==> src/rtl/matrix_dump.sv <==
// Drains a contiguous range of 4x4 matrices from data memory and streams them
// out one element at a time over a valid/ready handshake.
module matrix_dump #(
  parameter int ELEM_W = 16,
  parameter int ADDR_W = 7
) (
  input  logic                  clk,
  input  logic                  reset,
  input  logic                  start,
  input  logic [ADDR_W-1:0]     first_addr,
  input  logic [ADDR_W-1:0]     count,
  output logic                  busy,
  output logic                  done,
  output logic                  mem_rd,
  output logic [ADDR_W-1:0]     mem_addr,
  input  logic [16*ELEM_W-1:0]  mem_rdata,
  output logic                  out_valid,
  input  logic                  out_ready,
  output logic [ELEM_W-1:0]     out_data,
  output logic [ADDR_W-1:0]     out_addr,
  output logic [3:0]            out_index,
  output logic                  out_last
);

  typedef enum logic [2:0] {
    S_IDLE,
    S_READ,
    S_WAIT,
    S_SEND,
    S_DONE
  } state_t;

  state_t                r_state;
  state_t                w_nextState;
  logic [ADDR_W-1:0]     r_addrCnt;
  logic [ADDR_W-1:0]     r_remain;
  logic [16*ELEM_W-1:0]  r_hold;
  logic [3:0]            r_elemCnt;

  logic                  w_accept;
  logic                  w_lastElem;
  logic [3:0]            w_elemSel;

  assign w_accept   = (r_state == S_SEND) && out_ready;
  assign w_lastElem = (r_elemCnt == 4'd15);
  // Element 0 sits in the MSBs, so slot e is counted from the top of the word.
  assign w_elemSel  = 4'd15 - r_elemCnt;

  always_ff @(posedge clk) begin
    if (reset) begin
      r_state <= S_IDLE;
    end else begin
      r_state <= w_nextState;
    end
  end

  always_comb begin
    w_nextState = r_state;
    case (r_state)
      S_IDLE: begin
        if (start) begin
          w_nextState = (count != '0) ? S_READ : S_DONE;
        end
      end
      S_READ: w_nextState = S_WAIT;
      S_WAIT: w_nextState = S_SEND;
      S_SEND: begin
        if (w_accept && w_lastElem) begin
          w_nextState = (r_remain == ADDR_W'(1)) ? S_DONE : S_READ;
        end
      end
      S_DONE: w_nextState = S_IDLE;
      default: w_nextState = S_IDLE;
    endcase
  end

  // Address/remaining counters advance only when a matrix's final element is taken.
  always_ff @(posedge clk) begin
    if (reset) begin
      r_addrCnt <= '0;
      r_remain  <= '0;
      r_hold    <= '0;
      r_elemCnt <= '0;
    end else begin
      case (r_state)
        S_IDLE: begin
          if (start && (count != '0)) begin
            r_addrCnt <= first_addr;
            r_remain  <= count;
          end
        end
        S_WAIT: begin
          r_hold    <= mem_rdata;
          r_elemCnt <= '0;
        end
        S_SEND: begin
          if (w_accept) begin
            r_elemCnt <= r_elemCnt + 4'd1;
            if (w_lastElem) begin
              r_remain  <= r_remain - ADDR_W'(1);
              r_addrCnt <= r_addrCnt + ADDR_W'(1);
            end
          end
        end
        default: begin
        end
      endcase
    end
  end

  assign busy      = (r_state != S_IDLE);
  assign done      = (r_state == S_DONE);
  assign mem_rd    = (r_state == S_READ);
  assign mem_addr  = mem_rd ? r_addrCnt : '0;
  assign out_valid = (r_state == S_SEND);
  assign out_data  = r_hold[w_elemSel*ELEM_W +: ELEM_W];
  assign out_addr  = r_addrCnt;
  assign out_index = r_elemCnt;
  assign out_last  = (r_state == S_SEND) && (r_remain == ADDR_W'(1)) && w_lastElem;

endmodule

==> config.mk <==
export PLATFORM = ihp-sg13g2
export DESIGN_NAME = matrix_dump
export DESIGN_NICKNAME = d
export VERILOG_FILES = /design/src/rtl/matrix_dump.sv
export SDC_FILE = /design/constraint.sdc
export NUM_CORES = 1
export LEC_CHECK = 0
export ABC_AREA = 1
export ABC_CLOCK_PERIOD_IN_PS = 2420
export BUFFER_PORTS_ARGS = -buffer_cell sg13g2_buf_2
export CORE_AREA = 18 18 272 275
export DETAILED_ROUTE_END_ITERATION = 10
export DIE_AREA = 0 0 290 293
export HOLD_SLACK_MARGIN = 0.05
export PLACE_DENSITY = 0.6
export SETUP_SLACK_MARGIN = 0.05
export SLEW_MARGIN = 5
export SYNTH_ARGS = -nofsm -noshare
export SYNTH_HDL_FRONTEND = slang
export SYNTH_SLANG_ARGS = --single-unit
==> constraint.sdc <==
create_clock -name clk -period 2.42 [get_ports clk]
set_clock_uncertainty 0.05 [all_clocks]
set_input_delay 0 -clock clk [delete_from_list [all_inputs] [get_ports clk]]
set_output_delay 0 -clock clk [all_outputs]
set_load 0.01 [all_outputs]
==> reports/results.ini, run 1 <==
[routing]
drtIter0Drc=962
wl_metal4_um=3490
wl_per_cell_um=27.3
dr.pass1.iters=5
vias=15000
via_per_inst=5.49
drtAntennaViolNets=0
drt-metal2-wl_um=39800
drc=0
wl_um=74600
wl_metal3_um=31300

[synth]
synth_area_sq_mm=0.0256
synth.top_cells.by_area=dfrbpq_1 53%, o21ai_1 12%, a21oi_1 11%
yosysWarningCount=1
synth.distinct_cells=27
synth_top_area_share=0.530
netlist.top_cell.by_area=dfrbpq_1
postSynthAreaPerCell_sq_um=14.6
ys.flop_type=dfrbpq_1
synth_seq_cells=277
ys_seq_area_frac=0.530
synth_cells=1755

[cts]
cts_setup_buffers=0
cts_sinks=277
numCtsBuffers=44
cts_max_level=3
path_clk_slew_ns=0.03
clk_path_buf_depth=3
cts_tree=built
cts_root_buf=buf_8
clk_latency_ns=0.31

[power_and_ir_drop]
leakage_nw=1950
power.switching_fraction=0.235
power_density_mw_per_mm2=406
power_frac_seq=0.537
vdd_drop_max_mv=7.63
clock_power_share=0.272
power_frac_comb=0.192
internal_power_mw=11.6
p_switching_mw=3.56
totalPowerFinal_mw=15.1

[grt]
grt-ovfl-total=0
grt_pass1_vias=15400
grt_max_degree=9
grt_pass1_wl_um=110000
grtUsageTotal=0.113
antenna_found_initial=0

[final_layout]
drive_above_1_share=0.138
fin_nets=2998
area_growth_pct=45.4
num_antenna_cells=0

[min_path]
hold_path.class=input pin to flip-flop

[floorplanning]
dieArea_sq_mm=0.0850
die_y_um=293
ioPinCount=313
fp.coreArea_sq_mm=0.0642
initial_core_util=0.399
n_tap_cell=0
die_x_um=290
rows=67

[critical_path]
start_kind=flip-flop
critPathCaptureType=primary output
cp_max_fo=8
arrival_ns=2.04
crit_type=flip-flop to primary output
required_ns=2.37

[sta]
drv_slew=0
tightest_slew_ns=0.345
slew_headroom=0.862
period_share=0.864
drv_fanout=0
finalSetupViolCount=0
rsz0062_at_grt=false
setup_tns_ns=0
min_period_ns=2.09
hold_viol_final=0
fmax_mhz=478

[run_status]
status=finished, final reports clean

[placement]
dp_hpwl_um=57200
io_buffers=312
place_congestion=0.573

[job]
max_cap_viol_count=0

[path summary, 6_finish.rpt]
| check | startpoint | endpoint | slack, ns | cells after the start |
|---|---|---|---|---|
| worst max-delay path | out_index[0] | out_data[10] | 0.33 | 9 |
| worst min-delay path | mem_rdata[106] | r_hold[106] | 0.18 | 4 |
| worst max register to register | r_state[1] | r_hold[218] | 0.55 | 12 |
| worst min register to register | r_hold[47] | r_hold[47] | 0.24 | 2 |
[worst max-delay path, cell delays in order, from the launching register on]
cell	delay, ns
dfrbpq_1	0.24
inv_2	0.07
nand2_1	0.18
buf_1	0.25
buf_1	0.20
nor2_1	0.07
nor4_1	0.33
nor3_1	0.09
nor2_1	0.16
buf_2	0.14
[layout make-up]
type                            count  area [sq um]
Clock buffer                       50          2050
Fill cell                        3457         27000
Inverter                          285          1560
Multi-Input combinational cell   1054          9260
Sequential cell                   277         13600
Tie cell                          277          2010
Timing Repair Buffer              785          8770
[cell families after synthesis]
group	Yosys count	share of synthesized area
buffers and inverters	423	0.108
AND/OR/NAND/NOR	382	0.123
AO/OA/AOI/OAI	670	0.238
flip-flops	277	0.530
XOR/XNOR	2	0.00113
other	1	0.000283
[synthesized netlist by cell type (2+ instances only)]
cell      number
and3_1         8
buf_8          3
nor2b_1       11
nor2_1       143
inv_2          3
nand2_2        4
nand2b_1       3
nand2_1       97
nor3_1        23
a22oi_1        3
a21oi_1      321
buf_1         67
buf_4          6
nand3_1       56
nor4_1        31
nand4_1        2
o21ai_1      345
buf_2         62
inv_1        281
nor2_2         2
dfrbpq_1     277
nand3b_1       2
[metal layers]
| layer | GRT usage | part of all wire |
|---|---|---|
| Metal3 | 0.169 | 0.42 |
| Metal2 | 0.286 | 0.53 |
| Metal5 | 0 | 0.00024 |
| Metal4 | 0.00988 | 0.047 |
[placed cells by master (no fill, tap or decap), types with 2 or more instances in the layout]
cell           count
nand2_1           97
a22oi_1            3
buf_8             11
nor2_1           143
o21ai_1          345
a21oi_1          321
nand2_2            4
nor3_1            23
buf_16            40
nand2b_1           3
and3_1             8
nor4_1            31
inv_2              3
dlygate4sd3_1    274
buf_2            315
inv_1            281
tiehi            277
buf_1            195
dfrbpq_1         277
nor2_2             2
nand3_1           56
nand3b_1           2
nand4_1            2
nor2b_1           11
[repair_timing]
action,CTS,global route
resized for setup,0,0
hold endpoints to repair,275,0
hold buffers,274,0
[power by group through the flow]
stage          combinational (mW)  sequential, mW  clock (mW)
2_1_floorplan                1.74            7.96           0
3_3_place_gp                 2.53            8.15           0
3_5_place_dp                 2.57            8.16           0
4_1_cts                      2.86            8.11        4.14
5_1_grt                      3.23            8.18        4.29
6_report                     2.89            8.11        4.10
[flip-flops by register name, summed over array words and instances (netlist names)]
register and flops:
out_addr 7, out_index 4, r_hold 256, r_remain 7
r_state 3
[metrics by stage]
stage	utilization	setup WS (ns)	hold slack [ns]	cell area, sq um	instances
2_1_floorplan	-	1.19	0.0487	27600	2031
3_3_place_gp	0.478	0.628	0.114	30700	2404
3_5_place_dp	0.478	0.592	0.117	30700	2404
4_1_cts	0.580	0.290	0.147	37200	2728
5_1_grt	0.580	0.0869	0.144	37200	2728
6_report	0.580	0.329	0.183	37200	2728
Note: power is estimated with default switching activity, not from simulation.
==> inputs of run 2 (changes only) <==
--- a/config.mk
+++ b/config.mk
@@ -7,12 +7,13 @@
 export LEC_CHECK = 0
 export ABC_AREA = 1
 export ABC_CLOCK_PERIOD_IN_PS = 2420
-export BUFFER_PORTS_ARGS = -buffer_cell sg13g2_buf_2
 export CORE_AREA = 18 18 272 275
 export DETAILED_ROUTE_END_ITERATION = 10
 export DIE_AREA = 0 0 290 293
+export DONT_BUFFER_PORTS = 1
 export HOLD_SLACK_MARGIN = 0.05
-export PLACE_DENSITY = 0.6
+export PLACE_DENSITY = 0.54
+export RECOVER_POWER = 50
 export SETUP_SLACK_MARGIN = 0.05
 export SLEW_MARGIN = 5
 export SYNTH_ARGS = -nofsm -noshare
==> run 2 against run 1 <==
Non-clock buffer count decreased by 296. Setup slack better by 0.0053 ns. Die area did not move. Power shrank 1.2%. Combinational power decreased by 6%. Register-to-register slack worse by 0.17 ns. Utilization down 4.1 points.
==> reports/results.ini, run 2 (synthesized netlist as in run 1, its figures left out) <==
[power_and_ir_drop]
power_density_mw_per_mm2=432  ; was 406 mW/mm^2
leakage_nw=2070  ; was 1950 nW
vdd_drop_max_mv=25.0  ; was 7.63 mV
totalPowerFinal_mw=14.9  ; was 15.1 mW

[placement]
dp_hpwl_um=56200  ; was 57200 um
io_buffers=0  ; was 312
place_congestion=0.560  ; was 0.573

[sta]
slew_headroom=0.824  ; was 0.862
min_period_ns=2.09  ; about the same
finalSetupViolCount=0  ; unchanged
setup_tns_ns=0  ; unchanged
hold_viol_final=0  ; unchanged
tightest_slew_ns=0.441  ; was 0.345 ns
fmax_mhz=479  ; was 478 MHz
rsz0062_at_grt=false  ; unchanged
drv_slew=0  ; unchanged
period_share=0.862  ; was 0.864
drv_fanout=0  ; unchanged

[critical_path]
crit_family=buffers and inverters  ; was simple AND/OR/NAND/NOR gates
cp_max_fo=7  ; was 8
r2r-end=r_remain[5]  ; was r_hold[218]
crit_type=input pin to flip-flop  ; was flip-flop to primary output
path_cells=dlygate4sd3_1, nor2_1, dlygate4sd3_1, nand2_1, dlygate4sd3_1, nor2_1, nor2_1, nor2_1, nor2_2, buf_1, nand2_1, a21oi_1, dlygate4sd3_1  ; was inv_2, nand2_1, buf_1, buf_1, nor2_1, nor4_1, nor3_1, nor2_1, buf_2
r2r_slack_ns=0.38  ; was 0.55 ns
critPathCaptureType=flip-flop  ; was primary output
ff2ff_path_depth=11  ; was 12
start_kind=input pin  ; was flip-flop
crit_slowest_cell=dlygate4sd3_1  ; was nor4_1
cp.buffers_inverters=5  ; was 4
slowest_delay_ns=0.39  ; was 0.33 ns
r2r_start=out_index[1]  ; was r_state[1]
required_ns=2.56  ; was 2.37 ns
cp.depth=13  ; was 9
arrival_ns=2.23  ; was 2.04 ns

[run_status]
status=finished, final reports clean  ; unchanged

[cts]
path_clk_slew_ns=0.03  ; about the same
clk_path_buf_depth=3  ; unchanged
cts_tree=built  ; unchanged
cts_root_buf=buf_8  ; unchanged
cts_max_level=3  ; unchanged
clk_latency_ns=0.31  ; about the same
numCtsBuffers=44  ; unchanged
cts_sinks=277  ; unchanged
cts_setup_buffers=0  ; unchanged

[routing]
vias=13600  ; was 15000
via_per_inst=5.61  ; was 5.49
drt-metal2-wl_um=36600  ; was 39800 um
drc=0  ; unchanged
drtIter0Drc=881  ; was 962
wl_per_cell_um=29.6  ; was 27.3 um
wl_metal3_um=32300  ; was 31300 um
drtAntennaViolNets=0  ; unchanged
wl_um=71900  ; was 74600 um
wl_metal4_um=2920  ; was 3490 um
dr.pass1.iters=5  ; unchanged

[grt]
grt-ovfl-total=0  ; unchanged
grt_pass1_vias=14000  ; was 15400
grt_busiest_layer=Metal2  ; unchanged
antenna_found_initial=0  ; unchanged
grt_use_metal4=0.00573  ; was 0.00988
metal2_usage=0.267  ; was 0.286
globalRoutemetal3Util=0.173  ; was 0.169
grt_pass1_wl_um=105000  ; was 110000 um
grt_max_degree=9  ; unchanged
grtUsageTotal=0.109  ; was 0.113

[job]
max_cap_viol_count=0  ; unchanged

[min_path]
whs_path_depth=4  ; unchanged
hold_end=r_hold[196]  ; was r_hold[106]
hold_path.class=input pin to flip-flop  ; unchanged
hp-start=reset  ; was mem_rdata[106]

[floorplanning]
die_x_um=290  ; unchanged
rows=67  ; unchanged
initial_core_util=0.399  ; unchanged
die_y_um=293  ; unchanged
fp.coreArea_sq_mm=0.0642  ; unchanged
ioPinCount=313  ; unchanged
n_tap_cell=0  ; unchanged
dieArea_sq_mm=0.0850  ; unchanged

[final_layout]
final_cell_mix=345 x o21ai_1, 321 x a21oi_1, 282 x inv_1, 281 x dlygate4sd3_1  ; was 345 x o21ai_1, 321 x a21oi_1, 315 x buf_2, 281 x inv_1
layout_commonest_cell=o21ai_1  ; unchanged
area_growth_pct=35.0  ; was 45.4%
num_antenna_cells=0  ; unchanged
largest_reg_flops=256  ; unchanged
largest-register=r_hold  ; unchanged
drive_above_1_share=0.0300  ; was 0.138
fin_nets=2702  ; was 2998

run 2: area by class of cell:
class                      instances  area (sq um)
fill                            3634         29600
sequential                       277         13600
multi-input combinational       1054          9250
timing repair buffer             489          6130
clock buffer                      50          2050
tie                              277          2010
inverter                         285          1560
run 2: layer usage:
layer / vias up / share of wire
Metal1: 7074 / -
Metal3: 331 / 0.45
Metal5: - / 0.00047
Metal4: 3 / 0.041
Metal2: 6241 / 0.51
run 2: repair_timing:
action / CTS / global route
hold endpoints to repair: 275 / 0
endpoints found under the setup margin: 0 / 0
resized for setup: 0 / 0
hold buffers: 281 / 0
run 2: worst reg2reg max path, stage by stage (launching register included):
cell           delay [ns]
dfrbpq_1             0.20
buf_1                0.19
nand2_1              0.22
nor2_1               0.20
nand2_2              0.10
nand2_2              0.05
nand2_2              0.08
nor2_2               0.17
buf_1                0.15
nand2_1              0.07
a21oi_1              0.06
dlygate4sd3_1        0.38
run 2: worst max-delay path by stage:
stage                             from      endpoint  slack, ns
after floorplan           out_index[1]   out_addr[2]       1.19
final                         count[2]   r_remain[5]       0.33
after detailed placement  out_index[2]  out_data[11]       0.66
after global placement    out_index[2]  out_data[11]       0.70
after global routing      out_index[2]  out_data[11]       0.18
after CTS                 out_index[2]  out_data[11]       0.31
run 2: per-stage QoR:
stage	std cells	cell area [sq um]	worst slack (ns)	utilization	hold slack [ns]
floorplan	2031	27600	1.19	-	0.0487
global placement	2101	28000	0.701	0.436	0.00823
detailed placement	2101	28000	0.660	0.436	0.00912
CTS	2432	34600	0.311	0.539	0.0503
global route	2432	34600	0.183	0.539	0.0755
finish	2432	34600	0.334	0.539	0.0683
run 2: power breakdown:
| part | total [mW] | internal, mW | switching, mW |
|---|---|---|---|
| Combinational | 2.71 | 1.07 | 1.65 |
| Sequential | 8.10 | 7.66 | 0.433 |
| Clock | 4.12 | 2.69 | 1.42 |
| Total | 14.9 | 11.4 | 3.51 |
